File: config.mk
export PLATFORM = ihp-sg13g2
export DESIGN_NAME = fft_sdf_bfly_stage
export DESIGN_NICKNAME = d
export VERILOG_FILES = /design/src/rtl/fft_pkg.sv /design/src/rtl/bfly_delay_line.sv /design/src/rtl/fft_sdf_bfly_stage.sv
export SDC_FILE = /design/constraint.sdc
export NUM_CORES = 1
export LEC_CHECK = 0
export ABC_AREA = 1
export BUFFER_PORTS_ARGS = -buffer_cell sg13g2_buf_2
export CORE_MARGIN = 35
export CORE_UTILIZATION = 40
export CTS_CLUSTER_DIAMETER = 50
export DETAILED_ROUTE_END_ITERATION = 8
export MAX_ROUTING_LAYER = Metal4
export SETUP_SLACK_MARGIN = 0.2
export SLEW_MARGIN = 10
export SYNTH_ARGS = -nofsm -noshare
export SYNTH_HDL_FRONTEND = slang
export SYNTH_HIERARCHICAL = 1
export SYNTH_SLANG_ARGS = --single-unit
File: constraint.sdc
create_clock -name clk -period 1.6 [get_ports clk]
set_input_delay 0.16 -clock clk [delete_from_list [all_inputs] [get_ports clk]]
set_output_delay 0.16 -clock clk [all_outputs]
set_load 0.01 [all_outputs]
File: src/rtl/fft_pkg.sv
// rtl/fft_pkg.sv - shared widths and complex sample types for the FFT pipeline
package fft_pkg;

  localparam int FFT_DATA_W = 9;
  localparam int FFT_HALF   = 16;

  // Complex sample as it enters a butterfly stage.
  typedef struct packed {
    logic signed [FFT_DATA_W-1:0] re;
    logic signed [FFT_DATA_W-1:0] im;
  } cplx_in_t;

  // Complex sample as held in the feedback line: one bit of growth.
  typedef struct packed {
    logic signed [FFT_DATA_W:0] re;
    logic signed [FFT_DATA_W:0] im;
  } cplx_sr_t;

endpackage

File: src/rtl/bfly_delay_line.sv
// rtl/bfly_delay_line.sv - enabled shift register used as the SDF feedback line
module bfly_delay_line #(
  parameter int W     = 20,
  parameter int DEPTH = 16
) (
  input  logic         clk,
  input  logic         rst,
  input  logic         en,
  input  logic [W-1:0] din,
  output logic [W-1:0] dout
);

  logic [W-1:0] sr [DEPTH];

  // Shift one entry per enabled cycle; entry DEPTH-1 is the oldest.
  always_ff @(posedge clk) begin
    if (rst) begin
      for (int i = 0; i < DEPTH; i++) sr[i] <= '0;
    end else if (en) begin
      sr[0] <= din;
      for (int i = 1; i < DEPTH; i++) sr[i] <= sr[i-1];
    end
  end

  assign dout = sr[DEPTH-1];

endmodule

File: src/rtl/fft_sdf_bfly_stage.sv
// rtl/fft_sdf_bfly_stage.sv - radix-2 SDF butterfly stage with phase checker
module fft_sdf_bfly_stage
  import fft_pkg::*;
#(
  parameter int DATA_W = FFT_DATA_W,
  parameter int DEPTH  = FFT_HALF
) (
  input  logic                     clk,
  input  logic                     rst,
  input  logic signed [DATA_W-1:0] din_re,
  input  logic signed [DATA_W-1:0] din_im,
  input  logic                     din_valid,
  input  logic                     mux_sel,
  output logic signed [DATA_W:0]   dout_re,
  output logic signed [DATA_W:0]   dout_im,
  output logic                     dout_valid,
  output logic                     err
);

  localparam int SW = DATA_W + 1;
  localparam int CW = (DEPTH > 1) ? $clog2(DEPTH) : 1;

  logic [2*SW-1:0]        line_in;
  logic [2*SW-1:0]        line_out;
  logic signed [SW-1:0]   sr_re;
  logic signed [SW-1:0]   sr_im;
  logic signed [SW-1:0]   dx_re;
  logic signed [SW-1:0]   dx_im;
  logic signed [SW:0]     sum_re;
  logic signed [SW:0]     sum_im;
  logic signed [SW:0]     dif_re;
  logic signed [SW:0]     dif_im;
  logic                   primed;
  logic                   last_sel;
  logic [CW-1:0]          vcnt;

  assign {sr_re, sr_im} = line_out;
  assign dx_re = {din_re[DATA_W-1], din_re};
  assign dx_im = {din_im[DATA_W-1], din_im};

  // One extra guard bit; in a well-formed frame sr_out is a sign-extended
  // input, so the guard bit is always a copy of bit SW-1 and is dropped.
  assign sum_re = {sr_re[SW-1], sr_re} + {dx_re[SW-1], dx_re};
  assign sum_im = {sr_im[SW-1], sr_im} + {dx_im[SW-1], dx_im};
  assign dif_re = {sr_re[SW-1], sr_re} - {dx_re[SW-1], dx_re};
  assign dif_im = {sr_im[SW-1], sr_im} - {dx_im[SW-1], dx_im};

  assign line_in = mux_sel ? {dif_re[SW-1:0], dif_im[SW-1:0]} : {dx_re, dx_im};

  bfly_delay_line #(
    .W     (2*SW),
    .DEPTH (DEPTH)
  ) u_line (
    .clk  (clk),
    .rst  (rst),
    .en   (din_valid),
    .din  (line_in),
    .dout (line_out)
  );

  // Output register: butterfly sum in compute phase, oldest line entry in fill.
  always_ff @(posedge clk) begin
    if (rst) begin
      dout_re    <= '0;
      dout_im    <= '0;
      dout_valid <= 1'b0;
    end else begin
      dout_valid <= din_valid & (mux_sel | primed);
      if (din_valid) begin
        dout_re <= mux_sel ? sum_re[SW-1:0] : sr_re;
        dout_im <= mux_sel ? sum_im[SW-1:0] : sr_im;
      end
    end
  end

  // Priming, sample counter and sticky phase-error detection.
  always_ff @(posedge clk) begin
    if (rst) begin
      primed   <= 1'b0;
      vcnt     <= '0;
      last_sel <= 1'b0;
      err      <= 1'b0;
    end else if (din_valid) begin
      if (mux_sel) primed <= 1'b1;
      vcnt     <= (vcnt == CW'(DEPTH - 1)) ? '0 : vcnt + CW'(1);
      last_sel <= mux_sel;
      if ((mux_sel != last_sel) && (vcnt != '0)) err <= 1'b1;
    end
  end

endmodule

==> impl_metrics.ini, run 1 <==
[sta]
setup_ws_ns = -0.3056
fin_setup_tns_ns = -0.9188
period_share = 1.191
tightest_slew_ns = 0.2729
slew_headroom = 0.8912
rsz0062_at_grt = yes
fin_worst_skew_ns = 0.01202
fmax_mhz = 524.8
period_needed_ns = 1.906
slew_viol_final = 0
drv_fanout = 0
final-hold-violation-count = 0
finalSetupViolCount = 13

[clock_tree]
cts-htree-levels = 3
cts_made_buffers = 65
clock-root-buffer = buf_16
insertion_delay_ns = 0.29
clkTransAtPathRegs_ns = 0.03
clockBufferDepth = 3
cts_sinks = 348
cts_tree = done

[critical_path]
r2r_end = u_line/sr[0][11]
cp_slowest_cell = dfrbpq_2
reg2reg_from = u_line/sr[0][311]
critPathRequiredTime_ns = 1.77
worstSetupPathType = reg -> reg
path_max_fanout = 2
worst_path_largest_cell_delay_ns = 0.20
crit_path_start_kind = flop
cp-startpoint = u_line/sr[0][311]
crit_path_end = u_line/sr[0][11]
cpMostUsedCell = buf_1
ff2ff_setup_slack_ns = -0.31
crit_chain = xnor2_1 > nand2_2 > buf_1 > buf_1 > buf_1 > buf_2 > buf_1 > buf_1 > buf_1 > buf_1 > buf_1 > buf_1 > buf_1 > buf_1 > buf_2 > nand2_2 > o21ai_1 > nand3_1 > nand2_1
r2r_cells = 19
arrival_ns = 2.07
end_kind = flop

[route]
first_pass_iters = 5
vias_per_cell = 5.098
post-route-drc-count = 0
finalWirelength_um = 49400
ant_nets = 0
num_vias = 12740
drtIter0Drc = 610
routedWlPerCell_um = 19.78

[die]
start_util = 0.4060
fp.dieW_um = 349.7
die_h_um = 349.7
coreArea_mm2 = 0.07709
die_area_mm2 = 0.1223
io_pins = 44
std_cell_rows = 73
tapCellCount = 0

[placed_design]
gp_congestion = 0.6040
post-dp-hpwl_um = 34860
port_buffers = 43
dpl_worst_slack_ns = -0.05592

[power_and_ir_drop]
p_per_area_mw_per_mm2 = 583.1
leakagePower_nw = 2650
irDropWorstVdd_mv = 43.56

[finish]
drive_above_1_share = 0.2334
num_antenna_cells = 0
nets = 2485
syn_to_final_growth_pct = 22.18
num-fill-cells = 4411

[global_routing]
antenna_found_initial = 0
grt_usage = 0.07120
grt_start_max_net_pins = 9
overflow = 0
grt_pass1_wl_um = 80000
grt_pass1_vias = 13420

[outcome]
violations = negative setup slack
status = finished, violations left

[logic_synthesis]
synth_cells = 1796
ys_seq_area_frac = 0.5448
synthSimpleGateAreaFrac = 0.3219
synth_flop_cell = dfrbpq_1
synth_cell_type_count = 24
yosys.area.top_type = dfrbpq_1
synth_area_leaders = dfrbpq_1 (54%), nand2_2 (11%), nand3_1 (10%), nand2_1 (10%), buf_16 (4.8%)
synth_mux_area_frac = 0
syn_area_per_cell_um2 = 17.42
synth_xor_xnor_area_share = 0.01623
synth-compound-area-share = 0.02858
ys.warnings.count = 4
synth_comb_area_leader = simple AND/OR/NAND/NOR gates
synth_most_common_cell = nand2_1
synth.cell_area_mm2 = 0.03129
synth_common_cells = nand2_1 (434), dfrbpq_1 (348), nand3_1 (348), nand2_2 (326), buf_2 (60)
synth_top_area_share = 0.5448
ys_ff_latch = 348

[min_path]
hp-start = din_re[7]
hold_class = in -> reg

[run]
maxCapViolCount = 0
## cell usage in the layout, fill, tap and decap left out
master / netlist / final
nand3_1: 348 / 348
nor2_1: 14 / 12
dfrbpq_1: 348 / 344
dfrbpq_2: 0 / 4
nand2b_1: 6 / 6
tiehi: 2 / 348
nor3_1: 2 / 2
nand3b_1: 1 / 1
xor2_1: 7 / 7
nor4_1: 1 / 1
nand2_1: 434 / 398
buf_1: 38 / 286
nor2_2: 1 / 3
buf_16: 33 / 69
o21ai_1: 42 / 42
and2_1: 1 / 1
buf_4: 6 / 5
a21oi_1: 37 / 30
nand2_2: 326 / 362
a21o_1: 14 / 14
inv_4: 1 / 8
xnor2_1: 28 / 28
buf_8: 5 / 19
inv_1: 41 / 47
buf_2: 60 / 90
a21oi_2: 0 / 7
inv_2: 0 / 16
## registers in the layout, summed over array words and instances, names as in the netlist
register and flops:
last_sel 1, dout_valid 1, u_line/sr 320, err 1, dout_im 10, primed 1
vcnt 4, dout_re 10
## layer usage
layer   wire length (µm)  global-route usage  vias to the layer above
Metal3             20540             0.08213                      209
Metal2             27430              0.1268                     5433
Metal1                 -                   -                     7094
Metal4              1440            0.001954                        0
Metal5                 0                   -                        -
## power breakdown
| part | switching [W] | internal [W] | total, W |
|---|---|---|---|
| clock | 0.00299 | 0.00654 | 0.00953 |
| sequential | 0.0000392 | 0.0119 | 0.0119 |
| combinational | 0.000561 | 0.000248 | 0.000809 |
| total | 0.00359 | 0.0187 | 0.0223 |
## per-stage QoR
| step | utilization | power [W] | instance area (µm²) | instances | hold WS (ns) |
|---|---|---|---|---|---|
| 5_1_grt | 0.4960 | 0.02284 | 38230 | 2498 | 0.1477 |
| 4_1_cts | 0.4916 | 0.02236 | 37890 | 2473 | 0.1333 |
| 6_report | 0.4960 | 0.02229 | 38230 | 2498 | 0.1810 |
| 2_1_floorplan | - | 0.01270 | 33870 | 2142 | 0.2622 |
| 3_5_place_dp | 0.4365 | 0.01279 | 33650 | 2272 | 0.2791 |
| 3_3_place_gp | 0.4364 | 0.01278 | 33640 | 2270 | 0.2756 |
## what timing repair did
item | CTS | global route
setup endpoints to repair | 13 | 28
pin swaps | 28 | 35
setup buffers | 99 | 25
cloned | 0 | 0
resized for setup | 20 | 38
hold buffers | 0 | 0
## critical path: cells and delay by family (launching register included)
family / cells / cell delay, ns
AO/OA/AOI/OAI: 1 / 0.14
XOR/XNOR: 1 / 0.15
buffers and inverters: 13 / 1.05
flip-flops: 1 / 0.20
AND/OR/NAND/NOR: 4 / 0.25
## area by class of cell
type                       count  area (µm²)  area share
timing repair buffer         396        3319     0.08679
clock buffer                  73        3224     0.08433
multi-input combinational   1262       11650      0.3047
tie                          348        2526     0.06606
inverter                      42       235.9    0.006169
sequential                   348       17060      0.4461
clock inverter                29       223.2    0.005837
## logic make-up after synthesis
| group | count (synthesis) |
|---|---|
| xor+xnor | 35 |
| compound gates | 93 |
| flops | 348 |
| buf+inv | 184 |
| other cells | 2 |
| simple gates | 1134 |
## worst min-delay path by stage
stage	endpoint	slack, ns	cells past startpoint
floorplan	vcnt[3]	0.26	1
global placement	u_line/sr[0][165]	0.28	2
detailed placement	u_line/sr[0][221]	0.28	2
CTS	dout_im[0]	0.13	5
global route	u_line/sr[0][17]	0.15	5
finish	u_line/sr[0][17]	0.18	5
No activity file was read; power rests on OpenSTA's default activity.
==> run 2, diff against run 1 <==
- clock period: 1.6 -> 2.35 ns (I/O delays scaled with it)
==> run 2 against run 1 <==
Compared with the run above: the flow now finishes without violations; final area fell by 4.2%; sequential power fell by 32%; critical path depth rose by 2; worst hold slack got worse by 0.047 ns; sequential share of layout area rose by 1.9 points; largest cell class unchanged; largest power group unchanged.
==> impl_metrics.ini, run 2 (synthesis results as in run 1) <==
[sta]
final-hold-violation-count = 0
setup_ws_ns = 0.5142
fin_setup_tns_ns = 0
holdWs_ns = 0.1342
drv_fanout = 0
finalSetupViolCount = 0
slew_viol_final = 0
period_needed_ns = 1.836
fin_worst_skew_ns = 0.008386
fmax_mhz = 544.7
rsz0062_at_grt = no
period_share = 0.7812
slew_headroom = 0.8562
tightest_slew_ns = 0.3606

[die]
die_h_um = 349.7
std_cell_rows = 73
coreArea_mm2 = 0.07709
io_pins = 44
fp.dieW_um = 349.7
die_area_mm2 = 0.1223
start_util = 0.4060
tapCellCount = 0

[critical_path]
arrival_ns = 1.99
r2r_cells = 21
end_kind = flop
worstSetupPathType = reg -> reg
critPathRequiredTime_ns = 2.51
path_max_fanout = 6
crit_path_start_kind = flop

[clock_tree]
cts_made_buffers = 64
clkTransAtPathRegs_ns = 0.02
cts_sinks = 348
cts_tree = done
clockBufferDepth = 3
cts_repair_resize_count = 0
cts_hold_buf = 0
clock-root-buffer = buf_16
cts_post_setup_buffers_inserted = 0
cts-htree-levels = 3
insertion_delay_ns = 0.28

[finish]
drive_above_1_share = 0.2019
nets = 2328
finish.instance_area_mm2 = 0.03663
final_cells = 2338
final_common_cell = nand2_1
largest_reg_flops = 320
layout_common_cells = nand2_1 (434), nand3_1 (348), dfrbpq_1 (348), tiehi (348), nand2_2 (326)
num_antenna_cells = 0
syn_to_final_growth_pct = 17.04
top_register = u_line/sr
top_regs = u_line/sr (320), dout_im (10), dout_re (10)

[route]
top_layer = Metal4
dr_wl_metal3_um = 19130
first_pass_iters = 4
routedWlPerCell_um = 19.36
ant_nets = 0
dr_wl_metal4_um = 495
vias_per_cell = 5.062
drtIter0Drc = 549
post-route-drc-count = 0
metal2_length_um = 25650
num_vias = 11840
finalWirelength_um = 45270

[placed_design]
dp_cells = 2240
place_area_mm2 = 0.03315
gp_congestion = 0.5957
dpl_worst_slack_ns = 0.4854
post-dp-hpwl_um = 33780
port_buffers = 43

[outcome]
status = complete, no violations

[global_routing]
grt_pass1_vias = 12750
grt_pass1_wl_um = 75540
antenna_found_initial = 0
overflow = 0
grt_usage = 0.06661
grt_start_max_net_pins = 9

[min_path]
whs_path_depth = 2
hold_class = in -> reg

[power_and_ir_drop]
irDropWorstVdd_mv = 16.63
p_per_area_mw_per_mm2 = 414.2
leakagePower_nw = 2721

[run]
maxCapViolCount = 0
==> run 2: worst max-delay path, cell delays in order (launching register included) <==
cell	delay, ns
dfrbpq_1	0.24
xnor2_1	0.20
nand2_2	0.08
o21ai_1	0.08
nand2_1	0.08
o21ai_1	0.09
nand2_2	0.11
nand2_2	0.05
nand2_2	0.07
nand2_2	0.04
nand2_2	0.06
nand2_2	0.04
nand2_2	0.06
nand2_2	0.04
nand2_2	0.05
nand2_2	0.04
nand2_2	0.06
nand3_1	0.05
nand3_1	0.09
nand2_1	0.05
nand3_1	0.08
nand2_1	0.05
==> run 2: area by class of cell <==
class	instances	area (µm²)
clock buffers	77	3319
clock inverters	21	161.5
fillers	4487	40460
inverters	42	234.1
multi-input cells	1262	11480
flip-flops and latches	348	17050
tie cells	348	2526
repair buffers	240	1863
==> run 2: path summary, 6_finish.rpt <==
kind / start / end / slack, ns
max: u_line/sr[0][301] / u_line/sr[0][9] / 0.51
min: rst / dout_re[9] / 0.13
max reg2reg: u_line/sr[0][301] / u_line/sr[0][9] / 0.51
min reg2reg: u_line/sr[0][207] / u_line/sr[0][207] / 0.28
==> run 2: layer usage <==
metal / GRT usage / vias up
Metal4: 0.0001714 / 0
Metal1: - / 6778
Metal5: - / -
Metal3: 0.07649 / 66
Metal2: 0.1208 / 4991
==> run 2: power by group <==
part	switching (W)	internal, W
combinational	0.000356	0.000126
clock	0.00199	0.00456
sequential	0.0000258	0.00811
==> run 2: through the flow <==
step / power (W) / utilization
2_1_floorplan: 0.008643 / -
3_3_place_gp: 0.008667 / 0.4300
3_5_place_dp: 0.008673 / 0.4300
4_1_cts: 0.01525 / 0.4751
5_1_grt: 0.01556 / 0.4751
6_report: 0.01517 / 0.4751
==> run 3, diff against run 2 <==
- ABC_AREA: 1 -> 0
- clock period: 2.35 -> 1.8 ns (I/O delays scaled with it)
==> run 3 against run 2 <==
Compared with the run above: the flow now finishes with violations (negative setup slack); final area is 2.0% higher; sequential power increased by 30%; highest routed layer unchanged; die area grew 1.9%; first-iteration DRC count shrank 13%; clock skew down 0.0020 ns; synthesized cell count up 5.0%; non-clock buffer count is 49 higher; utilization decreased by 0.25 points; sequential cell count stayed put.
==> impl_metrics.ini, run 3 <==
[power_and_ir_drop]
p_total_w = 0.01960
leakagePower_nw = 2808
p_per_area_mw_per_mm2 = 524.5
irDropWorstVdd_mv = 24.22

[logic_synthesis]
synth_cell_type_count = 36
synth_cells = 1886
syn_area_per_cell_um2 = 17.00
synth_top_area_share = 0.5318
synth_common_cells = nand2_1 (381), a21oi_1 (354), dfrbpq_1 (348), nand2b_1 (330), buf_8 (82)
synth_most_common_cell = nand2_1
synth.cell_area_mm2 = 0.03206
synth_area_leaders = dfrbpq_1 (53%), a21oi_1 (10%), nand2b_1 (9.3%), nand2_1 (8.6%), buf_8 (6.0%)
ys.warnings.count = 4
ys_ff_latch = 348
ys_seq_area_frac = 0.5318
yosys.area.top_type = dfrbpq_1
synth_flop_cell = dfrbpq_1

[outcome]
violations = negative setup slack
status = finished, violations left

[critical_path]
critPathRequiredTime_ns = 1.95
end_kind = flop
crit_chain = nor2b_2 > o21ai_1 > a221oi_1 > a221oi_1 > o21ai_1 > buf_2 > nand4_1 > nand4_1 > buf_4 > mux2_1 > xnor2_1 > nand2_1 > a21oi_1
arrival_ns = 1.96
cp_slowest_cell = a221oi_1
reg2reg_from = u_line/sr[0][302]
worstSetupPathType = reg -> reg
critPathTopFamily = compound AO/OA/AOI/OAI gates
r2r_end = u_line/sr[0][8]
worst_path_largest_cell_delay_ns = 0.21
ff2ff_setup_slack_ns = -0.008
crit_path_start_kind = flop
path_max_fanout = 5
path_buf_inv = 2
r2r_cells = 13

[min_path]
hold_class = in -> reg
whs_path_depth = 3
hp-start = mux_sel
hold_path_end = dout_valid

[sta]
slew_viol_final = 0
fmax_mhz = 553.2
period_share = 1.004
finalSetupViolCount = 1
period_needed_ns = 1.808
rsz0062_at_grt = yes
holdWs_ns = 0.1510
setup_ws_ns = -0.007636
drv_fanout = 0
slew_headroom = 0.8937
final-hold-violation-count = 0
fin_worst_skew_ns = 0.006424
tightest_slew_ns = 0.2665

[finish]
syn_to_final_growth_pct = 16.58
nets = 2436
final_common_cell = nand2_1
drive_above_1_share = 0.07368
layout_common_cells = nand2_1 (379), tiehi (348), a21oi_1 (346)
largest_reg_flops = 320
num_antenna_cells = 0
top_register = u_line/sr
num-fill-cells = 4576
top_regs = u_line/sr (320), dout_im (10), dout_re (10)

[placed_design]
port_buffers = 43
post-dp-hpwl_um = 34110
gp_congestion = 0.6128

[global_routing]
antenna_found_initial = 0
grt_usage = 0.06505
grt_pass1_wl_um = 76770
grt_start_max_net_pins = 9
overflow = 0
grt_pass1_vias = 13160

[die]
tapCellCount = 0
start_util = 0.4054
fp.dieW_um = 353.1
die_h_um = 353.1
std_cell_rows = 74
io_pins = 44
die_area_mm2 = 0.1247
coreArea_mm2 = 0.07908

[route]
num_vias = 12880
ant_nets = 0
first_pass_iters = 4
vias_per_cell = 5.273
routedWlPerCell_um = 19.01
finalWirelength_um = 46450
drtIter0Drc = 478
post-route-drc-count = 0

[clock_tree]
cts-htree-levels = 3
cts_made_buffers = 62
insertion_delay_ns = 0.28
clockBufferDepth = 3
cts_sinks = 348
cts_tree = done
clock-root-buffer = buf_16
cts_hold_buf = 0
clkTransAtPathRegs_ns = 0.02

[run]
maxCapViolCount = 0
==> run 3: worst reg2reg max path, stage delays in order, from the launching register on <==
cell and delay [ns]:
dfrbpq_2 0.19, nor2b_2 0.12, o21ai_1 0.11, a221oi_1 0.21, a221oi_1 0.13, o21ai_1 0.13, buf_2 0.13, nand4_1 0.10
nand4_1 0.07, buf_4 0.11, mux2_1 0.17, xnor2_1 0.07, nand2_1 0.06, a21oi_1 0.07
==> run 3: through the flow <==
stage          area, µm²  std cells  utilization  setup WS (ns)   TNS (ns)
2_1_floorplan      34590       2232            -         0.1578          0
3_3_place_gp       33690       2326       0.4260      -0.005225  -0.008949
3_5_place_dp       33700       2328       0.4262       -0.04145   -0.06841
4_1_cts            37160       2428       0.4699        0.01115          0
5_1_grt            37370       2443       0.4726        -0.1457    -0.3532
6_report           37370       2443       0.4726      -0.007636  -0.007636
==> run 3: how the worst max path moves through the flow <==
stage / from / endpoint / slack [ns] / cells past startpoint
after floorplan: u_line/sr[0][302] / u_line/sr[0][8] / 0.16 / 14
after global placement: din_im[1] / u_line/sr[0][8] / -0.005 / 13
after detailed placement: din_im[0] / u_line/sr[0][9] / -0.04 / 13
after CTS: u_line/sr[0][302] / u_line/sr[0][8] / 0.01 / 13
after global routing: u_line/sr[0][302] / u_line/sr[0][8] / -0.15 / 13
final: u_line/sr[0][302] / u_line/sr[0][8] / -0.008 / 13
==> run 3: logic make-up after synthesis <==
kind of cell	after synthesis	synth area share
DFF	348	0.5318
buffers and inverters	199	0.09706
muxes	8	0.004584
AOI/OAI and AO/OA	428	0.1241
xor gates and xnor gates	54	0.02445
and+or+nand+nor	847	0.2176
other	2	0.0004528
==> run 3: per-layer routing <==
metal,GRT usage,wire length (µm)
Metal5,-,0
Metal3,0.07676,20380
Metal2,0.1152,25410
Metal4,0.0002660,653
==> run 3: layout make-up <==
type,instances,area (µm²),share of cell area
clock buffer,72,3179,0.08505
multi-input combinational,1337,11990,0.3209
timing repair buffer,289,2308,0.06175
clock inverter,21,152.4,0.004078
sequential,348,17060,0.4564
inverter,28,157.9,0.004224
tie,348,2526,0.06758
==> run 3: timing repair <==
item | 4_1_cts | 5_1_grt
resized for setup | 11 | 20
setup endpoints to repair | 11 | 17
setup buffers | 7 | 15
pin swaps | 9 | 30
==> run 3: power by group <==
part	internal [W]	switching (W)	total, W
combinational	0.000302	0.000449	0.000752
clock	0.00570	0.00253	0.00823
sequential	0.0106	0.0000318	0.0106
